`src/rtl/wasm_cmp_pkg.sv`:
```
// Shared opcode encodings, FSM states and opcode helpers for the wasm integer comparison unit.
package wasm_cmp_pkg;

  localparam logic [3:0] OP_EQZ  = 4'd0;
  localparam logic [3:0] OP_EQ   = 4'd1;
  localparam logic [3:0] OP_NE   = 4'd2;
  localparam logic [3:0] OP_LT_S = 4'd3;
  localparam logic [3:0] OP_LT_U = 4'd4;
  localparam logic [3:0] OP_GT_S = 4'd5;
  localparam logic [3:0] OP_GT_U = 4'd6;
  localparam logic [3:0] OP_LE_S = 4'd7;
  localparam logic [3:0] OP_LE_U = 4'd8;
  localparam logic [3:0] OP_GE_S = 4'd9;
  localparam logic [3:0] OP_GE_U = 4'd10;
  localparam logic [3:0] OP_LAST = OP_GE_U;

  typedef enum logic [1:0] {
    ST_IDLE,
    ST_SCAN,
    ST_DONE
  } state_e;

  function automatic logic is_signed(input logic [3:0] op);
    return (op == OP_LT_S) || (op == OP_GT_S) || (op == OP_LE_S) || (op == OP_GE_S);
  endfunction

  function automatic logic map_result(input logic [3:0] op, input logic eq, input logic lt);
    case (op)
      OP_EQZ, OP_EQ:    return eq;
      OP_NE:            return !eq;
      OP_LT_S, OP_LT_U: return lt;
      OP_GT_S, OP_GT_U: return !lt && !eq;
      OP_LE_S, OP_LE_U: return lt || eq;
      default:          return !lt;
    endcase
  endfunction

endpackage

```
`src/rtl/wasm_cmp_unit_chunk.sv`:
```
// One-chunk unsigned comparator; optionally flips the MSB of both sides so a
// signed top chunk compares correctly as unsigned.
module cmp_chunk #(
  parameter int unsigned CHUNK = 16
) (
  input  logic [CHUNK-1:0] x,
  input  logic [CHUNK-1:0] y,
  input  logic             invert_msb,
  output logic             eq_c,
  output logic             lt_c
);

  logic [CHUNK-1:0] flip;
  logic [CHUNK-1:0] xm;
  logic [CHUNK-1:0] ym;

  always_comb begin
    flip            = '0;
    flip[CHUNK-1]   = invert_msb;
    xm              = x ^ flip;
    ym              = y ^ flip;
    eq_c            = (xm == ym);
    lt_c            = (xm < ym);
  end

endmodule

```
`src/rtl/wasm_cmp_unit.sv`:
```
// Multi-cycle wasm i32/i64 relational unit: scans operands MSB chunk first and
// stops at the first differing chunk.
module wasm_cmp_unit
  import wasm_cmp_pkg::*;
#(
  parameter int unsigned WIDTH = 64,
  parameter int unsigned CHUNK = 16
) (
  input  logic             clk,
  input  logic             reset,
  input  logic             in_valid,
  output logic             in_ready,
  input  logic [3:0]       op,
  input  logic             is64,
  input  logic [WIDTH-1:0] a,
  input  logic [WIDTH-1:0] b,
  output logic             out_valid,
  input  logic             out_ready,
  output logic [63:0]      result,
  output logic             error
);

  localparam int unsigned NCH = 64 / CHUNK;
  localparam int unsigned CW  = (NCH > 1) ? $clog2(NCH) : 1;

  state_e            state_q, state_d;
  logic [63:0]       a_q, a_d, b_q, b_d;
  logic [3:0]        op_q, op_d;
  logic              is64_q, is64_d;
  logic              ill_q, ill_d;
  logic [CW-1:0]     cnt_q, cnt_d;
  logic              res_q, res_d;
  logic              err_q, err_d;

  logic [63:0]       a_ext, b_ext;
  logic [CHUNK-1:0]  xa, xb;
  logic [CW-1:0]     top_idx;
  logic              inv_msb, eq_c, lt_c;

  always_comb begin
    a_ext            = '0;
    b_ext            = '0;
    a_ext[WIDTH-1:0] = a;
    b_ext[WIDTH-1:0] = b;
    if (!is64) begin
      a_ext[63:32] = '0;
      b_ext[63:32] = '0;
    end
    if (op == OP_EQZ) b_ext = '0;
  end

  assign top_idx = is64_q ? CW'(NCH - 1) : CW'(NCH / 2 - 1);
  assign inv_msb = is_signed(op_q) && (cnt_q == top_idx);

  always_comb begin
    xa = '0;
    xb = '0;
    for (int unsigned i = 0; i < NCH; i++) begin
      if (cnt_q == CW'(i)) begin
        xa = a_q[i*CHUNK +: CHUNK];
        xb = b_q[i*CHUNK +: CHUNK];
      end
    end
  end

  cmp_chunk #(.CHUNK(CHUNK)) u_chunk (
    .x          (xa),
    .y          (xb),
    .invert_msb (inv_msb),
    .eq_c       (eq_c),
    .lt_c       (lt_c)
  );

  // Illegal requests still pass through SCAN for one cycle so that every
  // response, legal or not, appears at least one edge after accept.
  always_comb begin
    state_d = state_q;
    a_d     = a_q;
    b_d     = b_q;
    op_d    = op_q;
    is64_d  = is64_q;
    ill_d   = ill_q;
    cnt_d   = cnt_q;
    res_d   = res_q;
    err_d   = err_q;
    case (state_q)
      ST_IDLE: begin
        if (in_valid) begin
          a_d     = a_ext;
          b_d     = b_ext;
          op_d    = op;
          is64_d  = is64;
          ill_d   = (op > OP_LAST) || (is64 && (WIDTH == 32));
          cnt_d   = is64 ? CW'(NCH - 1) : CW'(NCH / 2 - 1);
          res_d   = 1'b0;
          err_d   = 1'b0;
          state_d = ST_SCAN;
        end
      end
      ST_SCAN: begin
        if (ill_q) begin
          err_d   = 1'b1;
          res_d   = 1'b0;
          state_d = ST_DONE;
        end else if (!eq_c || (cnt_q == '0)) begin
          res_d   = map_result(op_q, eq_c, lt_c);
          state_d = ST_DONE;
        end else begin
          cnt_d = cnt_q - 1'b1;
        end
      end
      ST_DONE: begin
        if (out_ready) state_d = ST_IDLE;
      end
      default: state_d = ST_IDLE;
    endcase
  end

  always_ff @(posedge clk or negedge reset) begin
    if (!reset) begin
      state_q <= ST_IDLE;
      a_q     <= '0;
      b_q     <= '0;
      op_q    <= '0;
      is64_q  <= 1'b0;
      ill_q   <= 1'b0;
      cnt_q   <= '0;
      res_q   <= 1'b0;
      err_q   <= 1'b0;
    end else begin
      state_q <= state_d;
      a_q     <= a_d;
      b_q     <= b_d;
      op_q    <= op_d;
      is64_q  <= is64_d;
      ill_q   <= ill_d;
      cnt_q   <= cnt_d;
      res_q   <= res_d;
      err_q   <= err_d;
    end
  end

  assign in_ready  = (state_q == ST_IDLE);
  assign out_valid = (state_q == ST_DONE);
  assign result    = {63'b0, res_q};
  assign error     = err_q;

endmodule
```
`config.mk`:
```
export PLATFORM = asap7
export DESIGN_NAME = wasm_cmp_unit
export DESIGN_NICKNAME = d
export VERILOG_FILES = /design/src/rtl/wasm_cmp_pkg.sv /design/src/rtl/wasm_cmp_unit_chunk.sv /design/src/rtl/wasm_cmp_unit.sv
export SDC_FILE = /design/constraint.sdc
export NUM_CORES = 1
export LEC_CHECK = 0
export ABC_CLOCK_PERIOD_IN_PS = 560
export BUFFER_PORTS_ARGS = -buffer_cell BUFx3_ASAP7_75t_R
export CAP_MARGIN = 20
export CORE_ASPECT_RATIO = 1.25
export CORE_MARGIN = 1.2
export CORE_UTILIZATION = 30
export CORNER = TC
export CTS_BUF_LIST = BUFx8_ASAP7_75t_R
export DETAILED_ROUTE_END_ITERATION = 6
export PLACE_DENSITY = 0.48
export RECOVER_POWER = 100
export SYNTH_ARGS = -nofsm -noshare
export SYNTH_HDL_FRONTEND = slang
export SYNTH_SLANG_ARGS = --single-unit
```
`constraint.sdc`:
```
# times in ps, capacitances in fF
create_clock -name clk -period 560 [get_ports clk]
set_input_delay 28 -clock clk [delete_from_list [all_inputs] [get_ports clk]]
set_output_delay 28 -clock clk [all_outputs]
set_load 0.5 [all_outputs]
```
Word-level counts from Yosys, hierarchy flattened
Index checks and enable logic that the tools add are counted.
{"block": "word_totals", "regBits": 140, "out_inout_bits": 67}
{"block": "classes", "add_sub_neg": 1, "magnitude_cmp": 2, "n_eq_ne": 22, "n_mux": 29, "bitwise": 2, "n_reduce_logical": 23}
{"cell": "$mux W16", "n": 8}
{"cell": "$mux W32", "n": 2}
{"cell": "$mux W64", "n": 1}
{"cell": "$xor A16 B16 Y16", "n": 2}
{"cell": "$mux W2", "n": 9}
{"cell": "$eq A16 B16 Y1", "n": 1}
{"cell": "$eq A4 B3 Y1 const B", "n": 4}
{"cell": "$lt A16 B16 Y1", "n": 1}
{"cell": "$reduce_and A3 Y1", "n": 3}
{"cell": "$eq A4 B2 Y1 const B", "n": 2}
{"cell": "$eq A4 B4 Y1 const B", "n": 2}
{"cell": "$logic_not A4 Y1", "n": 2}
{"cell": "$ne A2 B2 Y1 const B", "n": 4}
{"cell": "$reduce_or A2 Y1", "n": 4}
{"cell": "$eq A2 B2 Y1 const B", "n": 3}
{"cell": "$pmux W2 S3", "n": 1}
{"cell": "$logic_or A1 B1 Y1", "n": 5}
{"cell": "$pmux W1 S5", "n": 1}
{"cell": "$eq A2 B1 Y1 const B", "n": 2}
{"cell": "$eq A4 B1 Y1 const B", "n": 1}
{"cell": "$gt A4 B4 Y1 const B", "n": 1}
{"cell": "$logic_not A2 Y1", "n": 2}
{"cell": "$mux W1", "n": 4}
{"cell": "$pmux W1 S2", "n": 2}
{"cell": "10 further kinds", "n": 12}

Longest topological paths before layout
Gate-level depths: netlist (run 1).
{"block": "depth", "ltp_word": 13, "depth_mapped": 12}

Modules after synthesis
Synthesis (run 1) repeated with hierarchy kept, for this count alone.
{"block": "unflattened", "hier_cells": 862, "hier_area_um2": 115.313}
{"module": "wasm_cmp_unit", "n_inst": 1, "cells_per_inst": 794, "area_per_inst_um2": 108.213, "seq_area_each_um2": 53.071}
{"module": "cmp_chunk", "n_inst": 1, "cells_per_inst": 68, "area_per_inst_um2": 7.100, "seq_area_each_um2": 0.000}

Worst setup path after synthesis (run 1)
OpenSTA, ideal clock, no wires.
{"block": "synth_timing", "path_kind": "register to register", "startpoint": "register cnt_q[0]", "endpoint": "register res_q", "arrival_time_ps": 441.8, "required_ps": 532.4, "path_slack_ps": 90.6, "path_stages_with_launch": 11, "synth_period_minus_slack_ps": 469.4, "cell_sequence": "DFFASRHQNx1 > BUFx4f > BUFx2 > OA211x2 > NOR2x1 > XNOR2x2 > OR5x1 > OR4x1 > OR4x1 > OA211x2 > OAI22x1"}
{"block": "synth_between", "elab_chain_cells": 13, "elab_cells_between_ends": 29, "classes_between": "order compare (1); eq/ne (6); mux (12); bitwise (2); reduce/logical (8)"}
{"item": "start, declared", "line": "wasm_cmp_unit.sv:31", "source": "logic [CW-1:0] cnt_q, cnt_d;"}
{"item": "start signal, assigned", "line": "wasm_cmp_unit.sv:137", "source": "cnt_q <= cnt_d;"}
{"item": "$logic_not A2 Y1", "line": "wasm_cmp_unit.sv:59, wasm_cmp_unit.sv:105"}
{"item": "$mux W16 (4 in a row)", "line": "wasm_cmp_unit.sv:59", "source": "if (cnt_q == CW'(i)) begin"}
{"item": "$xor A16 B16 Y16 (on tied branches)", "line": "wasm_cmp_unit_chunk.sv:20, wasm_cmp_unit_chunk.sv:21"}
{"item": "$lt A16 B16 Y1 / $eq A16 B16 Y1 (equally long branches)", "line": "wasm_cmp_unit_chunk.sv:23, wasm_cmp_unit_chunk.sv:22"}
{"item": "$logic_not A1 Y1 (on tied branches)"}
{"item": "$logic_and A1 B1 Y1", "line": "wasm_cmp_pkg.sv:32", "source": "OP_GT_S, OP_GT_U: return !lt && !eq;"}
{"item": "$pmux W1 S5", "line": "wasm_cmp_pkg.sv:28", "source": "case (op)"}
{"item": "$mux W1", "line": "wasm_cmp_unit.sv:105", "source": "end else if (!eq_c || (cnt_q == '0)) begin"}
{"item": "$mux W1", "line": "wasm_cmp_unit.sv:101", "source": "if (ill_q) begin"}
{"item": "$pmux W1 S2", "line": "wasm_cmp_unit.sv:86", "source": "case (state_q)"}
{"item": "end signal, assigned", "line": "wasm_cmp_unit.sv:138", "source": "res_q <= res_d;"}
{"item": "end, declared", "line": "wasm_cmp_unit.sv:32", "source": "logic res_q, res_d;"}
Several ways; a longest one is shown, not always the timed one. The select of a mux whose other input is x is not followed.
A chain may end at the register's enable or synchronous reset.

Final worst setup path (run 1)
Ends and elaborated chain as after synthesis.

==> metrics.cfg, run 1 <==
[cts]
post-cts-setup-buffer-count = 0
cts-htree-levels = 4
cts_root_buf = BUFx8
path_clk_slew_ps = 19
cts-resized-gates = 0
insertion_delay_ps = 67
cts_tree = done
cts_buffers = 17
ctsLongestPathBuffers = 2
clkSinkCount = 140

[drt]
drcViolationCount = 0
m2_length_mm = 1.276
ant_nets = 0
m4_wirelength_um = 227
first_iter_violations = 247
vias_per_cell = 6.251
wl_per_cell_um = 2.163
wl_mm = 3.243
top_layer = M5
m3WireLength_mm = 1.598
first_pass_iters = 4
vias = 9370

[min_path]
hold_start = out_ready
min_to = state_q[1]$_DFFE_PN0P_
holdCritPathClass = primary input to register
worstHoldPathCells = 4

[placement]
place.port_buffers = 140
detailed_place_hpwl_mm = 2.289
place_congestion = 0.5388
pre_cts_ws_ps = 48.43
dp.cells = 1241

[synth]
async_flop_share = 1.000
synth_cell_type_count = 37
ys_ff_latch = 140
yosysTopAreaCell = DFFASRHQNx1
netlist_instances = 849
synth-simple-area-share = 0.1466
netlist_top_cells_count = DFFASRHQNx1 (140), BUFx2 (116), INVx1 (111), AO21x1 (82), OA211x2 (44)
synth_compound_area_frac = 0.2807
syn_area_per_cell_um2 = 0.1415
synthAdderAreaFrac = 0.002185
synth_top_area_share = 0.4419
synth_comb_area_leader = compound AO/OA/AOI/OAI gates
synth.most_common_cell = DFFASRHQNx1
ys.flop_type = DFFASRHQNx1
synth_area_leaders = DFFASRHQNx1 (44%), BUFx2 (7.0%), AO21x1 (6.0%), AO211x2 (5.6%), OA211x2 (4.3%)
synth_area_um2 = 120.1
ys_seq_area_frac = 0.4419
synth-xor-area-share = 0.009347
synth-warning-count = 1

[critical_path]
reg2reg_slack_ps = 47
required_ps = 606
cp-start-kind = register
worst_r2r_path_depth = 10
cp.arrival_ps = 559
worstPathMaxFanout = 55
r2r_start = cnt_q[0]$_DFFE_PN0P_
critPathKind = register to register
worstSetupEndpointType = register
reg2reg_to = res_q$_DFFE_PN0P_

[pwr]
total_leakage_power_nw = 105.4
power_density_nw_per_um2 = 10670
irDropWorstVdd_mv = 2.742

[global_routing]
grt_pass1_vias = 8786
grt_first_pass_wirelength_mm = 4.887
grt_remaining_overflow = 0
grtUsageTotal = 0.07847
grt_max_degree = 141

[die]
fp.dieW_um = 20.30
ioPinCount = 204
start_util = 0.3044
core_area_um2 = 394.5
num_rows = 82
die_area_um2 = 502.7
fp.dieH_um = 24.77

[final_layout]
instances_no_fill = 1499
area_delta_synth_final_pct = 32.58
final_nets = 1459
drive_gt1_frac = 0.4127
regArea_um2 = 53.07
antenna_cells = 0
utilization = 0.4036
fillers = 2048
multi_input_area_um2 = 52.71

[sta]
skew_ps = 4.441
worst_slack_ps = 46.80
setup_viol = 0
post-route-period-util = 0.9164
drv_slew = 349
worst_pin_slew_ps = 699.2
slew_headroom = -1.185
tns_ps = 0
rsz0062_at_grt = no
final-hold-violation-count = 0
timing.fmax_mhz = 1949
period_minus_slack_ps = 513.2

[run_status]
run_status = finished, violations left
violations = max-capacitance violations, max-slew violations

[job]
maxCapViolCount = 1

-- metrics by stage --
| step | power (mW) | hold slack [ps] | area (µm²) |
|---|---|---|---|
| 6_report | 1.699 | 3.742 | 159.2 |
| 5_1_grt | 1.771 | 0.3126 | 159.2 |
| 4_1_cts | 1.707 | 0.6829 | 159.6 |
| 3_5_place_dp | 1.422 | 50.27 | 138.0 |
| 3_3_place_gp | 1.421 | 50.05 | 138.0 |
| 2_1_floorplan | 1.298 | 6.837 | 128.9 |
-- registers in the layout (all words and copies together), names as in the netlist --
signal   cells
a_q         64
res_q        1
op_q         4
ill_q        1
state_q      2
cnt_q        2
is64_q       1
error        1
b_q         64
-- report_power, final --
| group | switching [mW] | internal, mW |
|---|---|---|
| Clock | 0.133 | 0.123 |
| Combinational | 0.429 | 0.429 |
| Sequential | 0.108 | 0.476 |
-- layer usage --
metal / vias to the layer above / GRT usage
M2: 5181 / 0.1758
M7: - / 0
M6: 0 / 0
M5: 0 / 0.02946
M4: 100 / 0.02241
M3: 479 / 0.1566
M1: 3610 / -
-- worst max-delay path, stage by stage, from the launching register on --
cell and delay (ps):
DFFASRHQNx1 77, BUFx6f 42, AND2x2 42, AO211x2 27, OA211x2 42, OR5x1 46, OR2x2 30, OR4x1 55
OR4x1 55, OA211x2 44, OAI22x1 13
-- final cells by class --
class	count	share of cell area
multi-input combinational	471	0.3310
timing repair buffer	376	0.1864
tie	203	0.05576
tap	164	0.03003
sequential	140	0.3333
clock inverter	14	0.01254
inverter	113	0.03122
clock buffer	18	0.01978
-- cells by family (layout without fill, tap and decap cells) --
logic type	Yosys count	in the layout
other cells	2	203
buf+inv	236	521
flops	140	140
xor+xnor	7	7
fa+ha+maj	2	2
simple gates	197	197
compound gates	265	265
-- worst max path at each step --
stage	startpoint	slack, ps	endpoint
6_report	cnt_q[0]$_DFFE_PN0P_	47	res_q$_DFFE_PN0P_
5_1_grt	cnt_q[0]$_DFFE_PN0P_	33	res_q$_DFFE_PN0P_
4_1_cts	cnt_q[0]$_DFFE_PN0P_	51	res_q$_DFFE_PN0P_
3_5_place_dp	cnt_q[0]$_DFFE_PN0P_	48	res_q$_DFFE_PN0P_
3_3_place_gp	cnt_q[0]$_DFFE_PN0P_	53	res_q$_DFFE_PN0P_
2_1_floorplan	cnt_q[0]$_DFFE_PN0P_	91	res_q$_DFFE_PN0P_
-- cell usage in the layout, fill, tap and decap left out, types with 38 or more instances in the layout --
master	n
AND2x2	41
AND3x1	38
AO21x1	82
BUFx2	233
BUFx3	139
DFFASRHQNx1	140
INVx1	111
NAND2x1	43
NOR2x1	42
OA211x2	44
TIEHIx1	140
TIELOx1	63
-- repair_timing --
item	4_1_cts	5_1_grt
endpoints found under the hold margin	137	0
endpoints found under the setup margin	0	0
hold buffers	226	0
Power figures use the tool's default switching activity.
==> run 2, diff against run 1 <==
--- a/config.mk
+++ b/config.mk
@@ -9,13 +9,15 @@
 export BUFFER_PORTS_ARGS = -buffer_cell BUFx3_ASAP7_75t_R
 export CAP_MARGIN = 20
 export CORE_ASPECT_RATIO = 1.25
-export CORE_MARGIN = 1.2
+export CORE_MARGIN = 2
 export CORE_UTILIZATION = 30
 export CORNER = TC
 export CTS_BUF_LIST = BUFx8_ASAP7_75t_R
+export CTS_CLUSTER_SIZE = 40
 export DETAILED_ROUTE_END_ITERATION = 6
 export PLACE_DENSITY = 0.48
 export RECOVER_POWER = 100
+export SKIP_CTS_REPAIR_TIMING = 1
 export SYNTH_ARGS = -nofsm -noshare
 export SYNTH_HDL_FRONTEND = slang
 export SYNTH_SLANG_ARGS = --single-unit
==> metrics.cfg, run 2 (synthesis gave the netlist of run 1 again) <==
[drt]
wl_per_cell_um = 2.281
ant_nets = 0
vias_per_cell = 6.270
first_pass_iters = 4
vias = 9386
drcViolationCount = 0
first_iter_violations = 205
wl_mm = 3.415

[cts]
clkSinkCount = 140
ctsLongestPathBuffers = 2
path_clk_slew_ps = 16
cts_buffers = 17
cts-htree-levels = 4
insertion_delay_ps = 72
cts_tree = done
cts_root_buf = BUFx8

[sta]
setup_viol = 0
rsz0062_at_grt = no
post-route-period-util = 0.9409
tns_ps = 0
period_minus_slack_ps = 526.9
final-hold-violation-count = 0
timing.fmax_mhz = 1898
skew_ps = 10.54
slew_headroom = -0.4448
drv_slew = 299
worst_pin_slew_ps = 462.3

[critical_path]
reg2reg_to = res_q$_DFFE_PN0P_
r2r_start = cnt_q[0]$_DFFE_PN0P_
worstSetupEndpointType = register
crit_chain = BUFx6f, AND2x2, AO21x1, OA221x2, OR5x1, OR2x2, OR4x1, OR4x1, OA211x2, OAI22x1
worstPathMaxFanout = 55
cp.arrival_ps = 572
crit_buf_inv = 1
critPathKind = register to register
crit_start = cnt_q[0]$_DFFE_PN0P_
timing.critical_path.depth = 10
cp-start-kind = register
worstSetupEndpoint = res_q$_DFFE_PN0P_
slowest_delay_ps = 78
cp_common_cell = OR4x1
required_ps = 605
slowest_stage = DFFASRHQNx1
reg2reg_slack_ps = 33
worst_r2r_path_depth = 10
path_delay_family = simple AND/OR/NAND/NOR gates

[global_routing]
grt_first_pass_wirelength_mm = 4.851
grt_pass1_vias = 7859
grt_max_degree = 109
grt_remaining_overflow = 0
grtUsageTotal = 0.06896

[pwr]
combPwrFrac = 0.507
p_sw_mw = 0.6437
p_int_mw = 1.043
total_leakage_power_nw = 105.4
irDropWorstVdd_mv = 2.409
power.share.switching = 0.3817
p_seq_frac = 0.345
p_total_mw = 1.687
power_density_nw_per_um2 = 10640
clock_power_share = 0.147

[job]
maxCapViolCount = 0

[final_layout]
final_common_cell = BUFx2
final_nets = 1458
multi_input_area_um2 = 52.71
utilization = 0.4019
mostFrequentLayoutCells = BUFx2 (235), DFFASRHQNx1 (140), TIEHIx1 (140)
drive_gt1_frac = 0.4089
antenna_cells = 0
fillers = 2103
top_regs = a_q: 64 flops, b_q: 64 flops, op_q: 4 flops
design_area_um2 = 158.6
regArea_um2 = 53.07
area_delta_synth_final_pct = 32.01

[placement]
place_congestion = 0.5593
detailed_place_hpwl_mm = 2.454
place.port_buffers = 140
placed_area_um2 = 137.9

[die]
fp.dieW_um = 21.90
fp.dieH_um = 26.37
start_util = 0.3044
ioPinCount = 204
num_rows = 82
core_area_um2 = 394.5
die_area_um2 = 577.4

[run_status]
violations = max-slew violations
run_status = finished, violations left

[min_path]
holdCritPathClass = primary input to register

run 2: worst register-to-register path: cells and delay by family (launching register included):
kind	cells	stage delay [ps]
AND/OR/NAND/NOR	5	259
AO/OA/AOI/OAI	4	126
buffers and inverters	1	43
flip-flops	1	78
run 2: worst min-delay path by stage:
stage | from | endpoint | slack, ps | depth (start not counted)
floorplan | reset | a_q[0]$_DFFE_PN0P_ | 7 | 0
global placement | b[7] | b_q[7]$_DFFE_PN0P_ | 50 | 2
detailed placement | b[7] | b_q[7]$_DFFE_PN0P_ | 50 | 2
CTS | a[8] | a_q[8]$_DFFE_PN0P_ | -26 | 2
global route | b[63] | b_q[63]$_DFFE_PN0P_ | 0.5 | 3
finish | b[63] | b_q[63]$_DFFE_PN0P_ | 5 | 3
run 2: metrics by stage:
step / setup WS [ps] / hold WS, ps / std cells
after floorplan: 90.60 / 6.837 / 1050
after global placement: 55.19 / 50.12 / 1239
after detailed placement: 50.88 / 50.22 / 1239
after CTS: 51.18 / -26.21 / 1270
after global routing: 26.53 / 0.5203 / 1497
final: 33.11 / 4.964 / 1497
run 2: final cells by class:
cell class                 count  share of cell area
multi-input combinational    471              0.3324
tap                          164             0.03016
clock buffer                  22             0.02428
inverter                     113             0.03136
sequential                   140              0.3347
timing repair buffer         375              0.1875
tie                          203             0.05600
clock inverter                 9            0.003586
run 2: power groups by stage:
stage | Sequential [mW] | Clock, mW | Combinational [mW]
2_1_floorplan | 0.560 | 0 | 0.738
3_3_place_gp | 0.592 | 0 | 0.823
3_5_place_dp | 0.589 | 0 | 0.827
4_1_cts | 0.584 | 0.254 | 0.830
5_1_grt | 0.593 | 0.264 | 0.905
6_report | 0.583 | 0.248 | 0.856
run 2: per-layer routing:
layer	share of wire	wire, µm	global-route usage	vias to the layer above
M7	0	0	0	-
M3	0.46	1584	0.1219	464
M5	0.069	234	0.04484	0
M1	-	-	-	3607
M4	0.072	247	0.03305	130
M2	0.39	1348	0.1434	5185
M6	0	0	0	0
==> run 3, diff against run 2 <==
--- a/config.mk
+++ b/config.mk
@@ -5,6 +5,7 @@
 export SDC_FILE = /design/constraint.sdc
 export NUM_CORES = 1
 export LEC_CHECK = 0
+export ABC_AREA = 1
 export ABC_CLOCK_PERIOD_IN_PS = 560
 export BUFFER_PORTS_ARGS = -buffer_cell BUFx3_ASAP7_75t_R
 export CAP_MARGIN = 20
@@ -15,7 +16,7 @@
 export CTS_BUF_LIST = BUFx8_ASAP7_75t_R
 export CTS_CLUSTER_SIZE = 40
 export DETAILED_ROUTE_END_ITERATION = 6
-export PLACE_DENSITY = 0.48
+export PLACE_DENSITY = 0.47
 export RECOVER_POWER = 100
 export SKIP_CTS_REPAIR_TIMING = 1
 export SYNTH_ARGS = -nofsm -noshare
==> metrics.cfg, run 3 <==
[run_status]
run_status = finished, violations left
violations = max-slew violations

[critical_path]
worstSetupEndpointType = register
worstPathMaxFanout = 29
worst_r2r_path_depth = 13
reg2reg_to = cnt_q[1]$_DFFE_PN0P_
r2r_start = cnt_q[0]$_DFFE_PN0P_
critPathKind = register to register
required_ps = 606
reg2reg_slack_ps = 44
cp-start-kind = register
cp.arrival_ps = 562

[pwr]
clock_power_share = 0.112
p_sw_mw = 0.9942
irDropWorstVdd_mv = 3.477
p_int_mw = 1.158
combPwrFrac = 0.611
power.share.switching = 0.4620
total_leakage_power_nw = 110.0
power_density_nw_per_um2 = 12470
p_seq_frac = 0.277

[cts]
cts_buffers = 17
clkSinkCount = 140
path_clk_slew_ps = 16
cts-htree-levels = 4
cts_tree = done
insertion_delay_ps = 66
ctsLongestPathBuffers = 2
cts_root_buf = BUFx8

[job]
maxCapViolCount = 0

[sta]
slew_headroom = -0.2876
worst_slack_ps = 44.03
rsz0062_at_grt = no
timing.fmax_mhz = 1938
tns_ps = 0
drv_slew = 199
period_minus_slack_ps = 516.0
post-route-period-util = 0.9214
skew_ps = 4.249
worst_pin_slew_ps = 412.0
setup_viol = 0
final-hold-violation-count = 0

[final_layout]
final_common_cell = BUFx2
final_nets = 1636
mostFrequentLayoutCells = BUFx2 (263), BUFx3 (148), INVx1 (143)
drive_gt1_frac = 0.3395
multi_input_area_um2 = 62.71
fillers = 2359
regArea_um2 = 53.07
area_delta_synth_final_pct = 30.95
top_regs = a_q: 64 flops, b_q: 64 flops, op_q: 4 flops
antenna_cells = 0

[die]
die_area_um2 = 623.9
num_rows = 86
fp.dieH_um = 27.43
core_area_um2 = 433.8
start_util = 0.3037
ioPinCount = 204
fp.dieW_um = 22.74

[drt]
ant_nets = 0
wl_per_cell_um = 2.207
wl_mm = 3.714
first_iter_violations = 175
vias_per_cell = 6.017
first_pass_iters = 4
drcViolationCount = 0
vias = 10127

[synth]
yosysTopAreaCell = DFFASRHQNx1
netlist_instances = 982
synth_area_um2 = 131.8
netlist_top_cells_count = NOR2x1 (142), INVx1 (141), DFFASRHQNx1 (140), BUFx2 (95), NAND2x1 (84)
syn_area_per_cell_um2 = 0.1342
synth-warning-count = 1
synth_compound_area_frac = 0.2211
synth_top_area_share = 0.4028
synth-simple-area-share = 0.2212
ys_ff_latch = 140
synth-xor-area-share = 0.03408
synth.most_common_cell = NOR2x1
ys.flop_type = DFFASRHQNx1
ys_seq_area_frac = 0.4028
synthAdderAreaFrac = 0
async_flop_share = 1.000
synth_cell_type_count = 31
synth_comb_area_leader = simple AND/OR/NAND/NOR gates
synth_area_leaders = DFFASRHQNx1 (40%), NOR2x1 (9.4%), AO22x1 (6.7%), NAND2x1 (5.6%), BUFx2 (5.3%)

[global_routing]
grtUsageTotal = 0.07059
grt_max_degree = 101
grt_remaining_overflow = 0
grt_first_pass_wirelength_mm = 5.318
grt_pass1_vias = 8556

[min_path]
worstHoldPathCells = 3
hold_start = b[42]
holdCritPathClass = primary input to register
min_to = b_q[42]$_DFFE_PN0P_

[placement]
detailed_place_hpwl_mm = 2.736
pre_cts_ws_ps = 63.78
place_congestion = 0.5591
place.port_buffers = 140

run 3: cell count changes after synthesis, moves of 18 or more:
| cell | delta |
|---|---|
| AND2x2 | -18 |
| AND3x1 | -31 |
| AO211x2 | -29 |
| AO21x1 | -41 |
| AO22x1 | +33 |
| AOI21x1 | +49 |
| BUFx2 | -21 |
| INVx1 | +30 |
| NAND2x1 | +41 |
| NOR2x1 | +100 |
| NOR3x1 | +22 |
| OA211x2 | -44 |
| OAI21x1 | +33 |
run 3: power groups by stage:
stage                     Clock [mW]  Sequential, mW  Combinational, mW
after global placement             0           0.605               1.29
after CTS                      0.247           0.598               1.30
final                          0.241           0.597               1.31
after floorplan                    0           0.575               1.17
after detailed placement           0           0.604               1.30
after global routing           0.257           0.607               1.39
run 3: cell families (layout without fill, tap and decap cells):
| kind of cell | Yosys count | after routing |
|---|---|---|
| other | 2 | 203 |
| DFF | 140 | 140 |
| AOI/OAI and AO/OA | 251 | 251 |
| and+or+nand+nor | 301 | 301 |
| buffers and inverters | 260 | 588 |
| xor gates and xnor gates | 28 | 28 |
run 3: how the worst max path moves through the flow:
stage | from | endpoint | slack, ps | cells after the start
2_1_floorplan | cnt_q[1]$_DFFE_PN0P_ | res_q$_DFFE_PN0P_ | 161 | 15
3_3_place_gp | cnt_q[0]$_DFFE_PN0P_ | res_q$_DFFE_PN0P_ | 67 | 13
3_5_place_dp | cnt_q[0]$_DFFE_PN0P_ | res_q$_DFFE_PN0P_ | 64 | 13
4_1_cts | cnt_q[0]$_DFFE_PN0P_ | res_q$_DFFE_PN0P_ | 60 | 13
5_1_grt | cnt_q[0]$_DFFE_PN0P_ | res_q$_DFFE_PN0P_ | 22 | 13
6_report | cnt_q[0]$_DFFE_PN0P_ | cnt_q[1]$_DFFE_PN0P_ | 44 | 13
run 3: final cells by class:
type / instances / share of cell area
clock buffer: 19 / 0.01927
sequential: 140 / 0.3076
timing repair buffer: 412 / 0.1870
tap: 172 / 0.02907
clock inverter: 12 / 0.005155
inverter: 145 / 0.03701
multi-input combinational: 580 / 0.3634
tie: 203 / 0.05146
run 3: stage by stage:
stage          instance area, µm²  instances  hold slack [ps]  utilization  total power, mW
2_1_floorplan               140.6       1183            6.837            -            1.746
5_1_grt                     172.5       1683          -0.1912       0.3977            2.256
4_1_cts                     154.2       1427           -30.72       0.3554            2.145
3_5_place_dp                150.0       1396            50.25       0.3457            1.900
3_3_place_gp                150.0       1396            49.99       0.3457            1.899
6_report                    172.5       1683            2.876       0.3977            2.152
run 3: worst max-delay path, stage by stage, from the launching register on:
cell and delay [ps]:
DFFASRHQNx1 108, NOR2x2 86, AND2x2 51, INVx1 13, OAI21x1 18, XOR2x2 38, NAND2x1 9, NOR2x1 21
NAND2x2 17, NOR2x2 21, AOI21x1 15, INVx1 40, OAI21x1 20, OAI22x1 15
run 3: routing by layer:
layer | vias to the layer above | wire [µm] | track usage
M5 | 2 | 219 | 0.03418
M7 | - | 0 | 0
M6 | 0 | 0 | 0.0002993
M2 | 5578 | 1392 | 0.1409
M1 | 3958 | - | -
M4 | 148 | 246 | 0.02908
M3 | 441 | 1855 | 0.1413
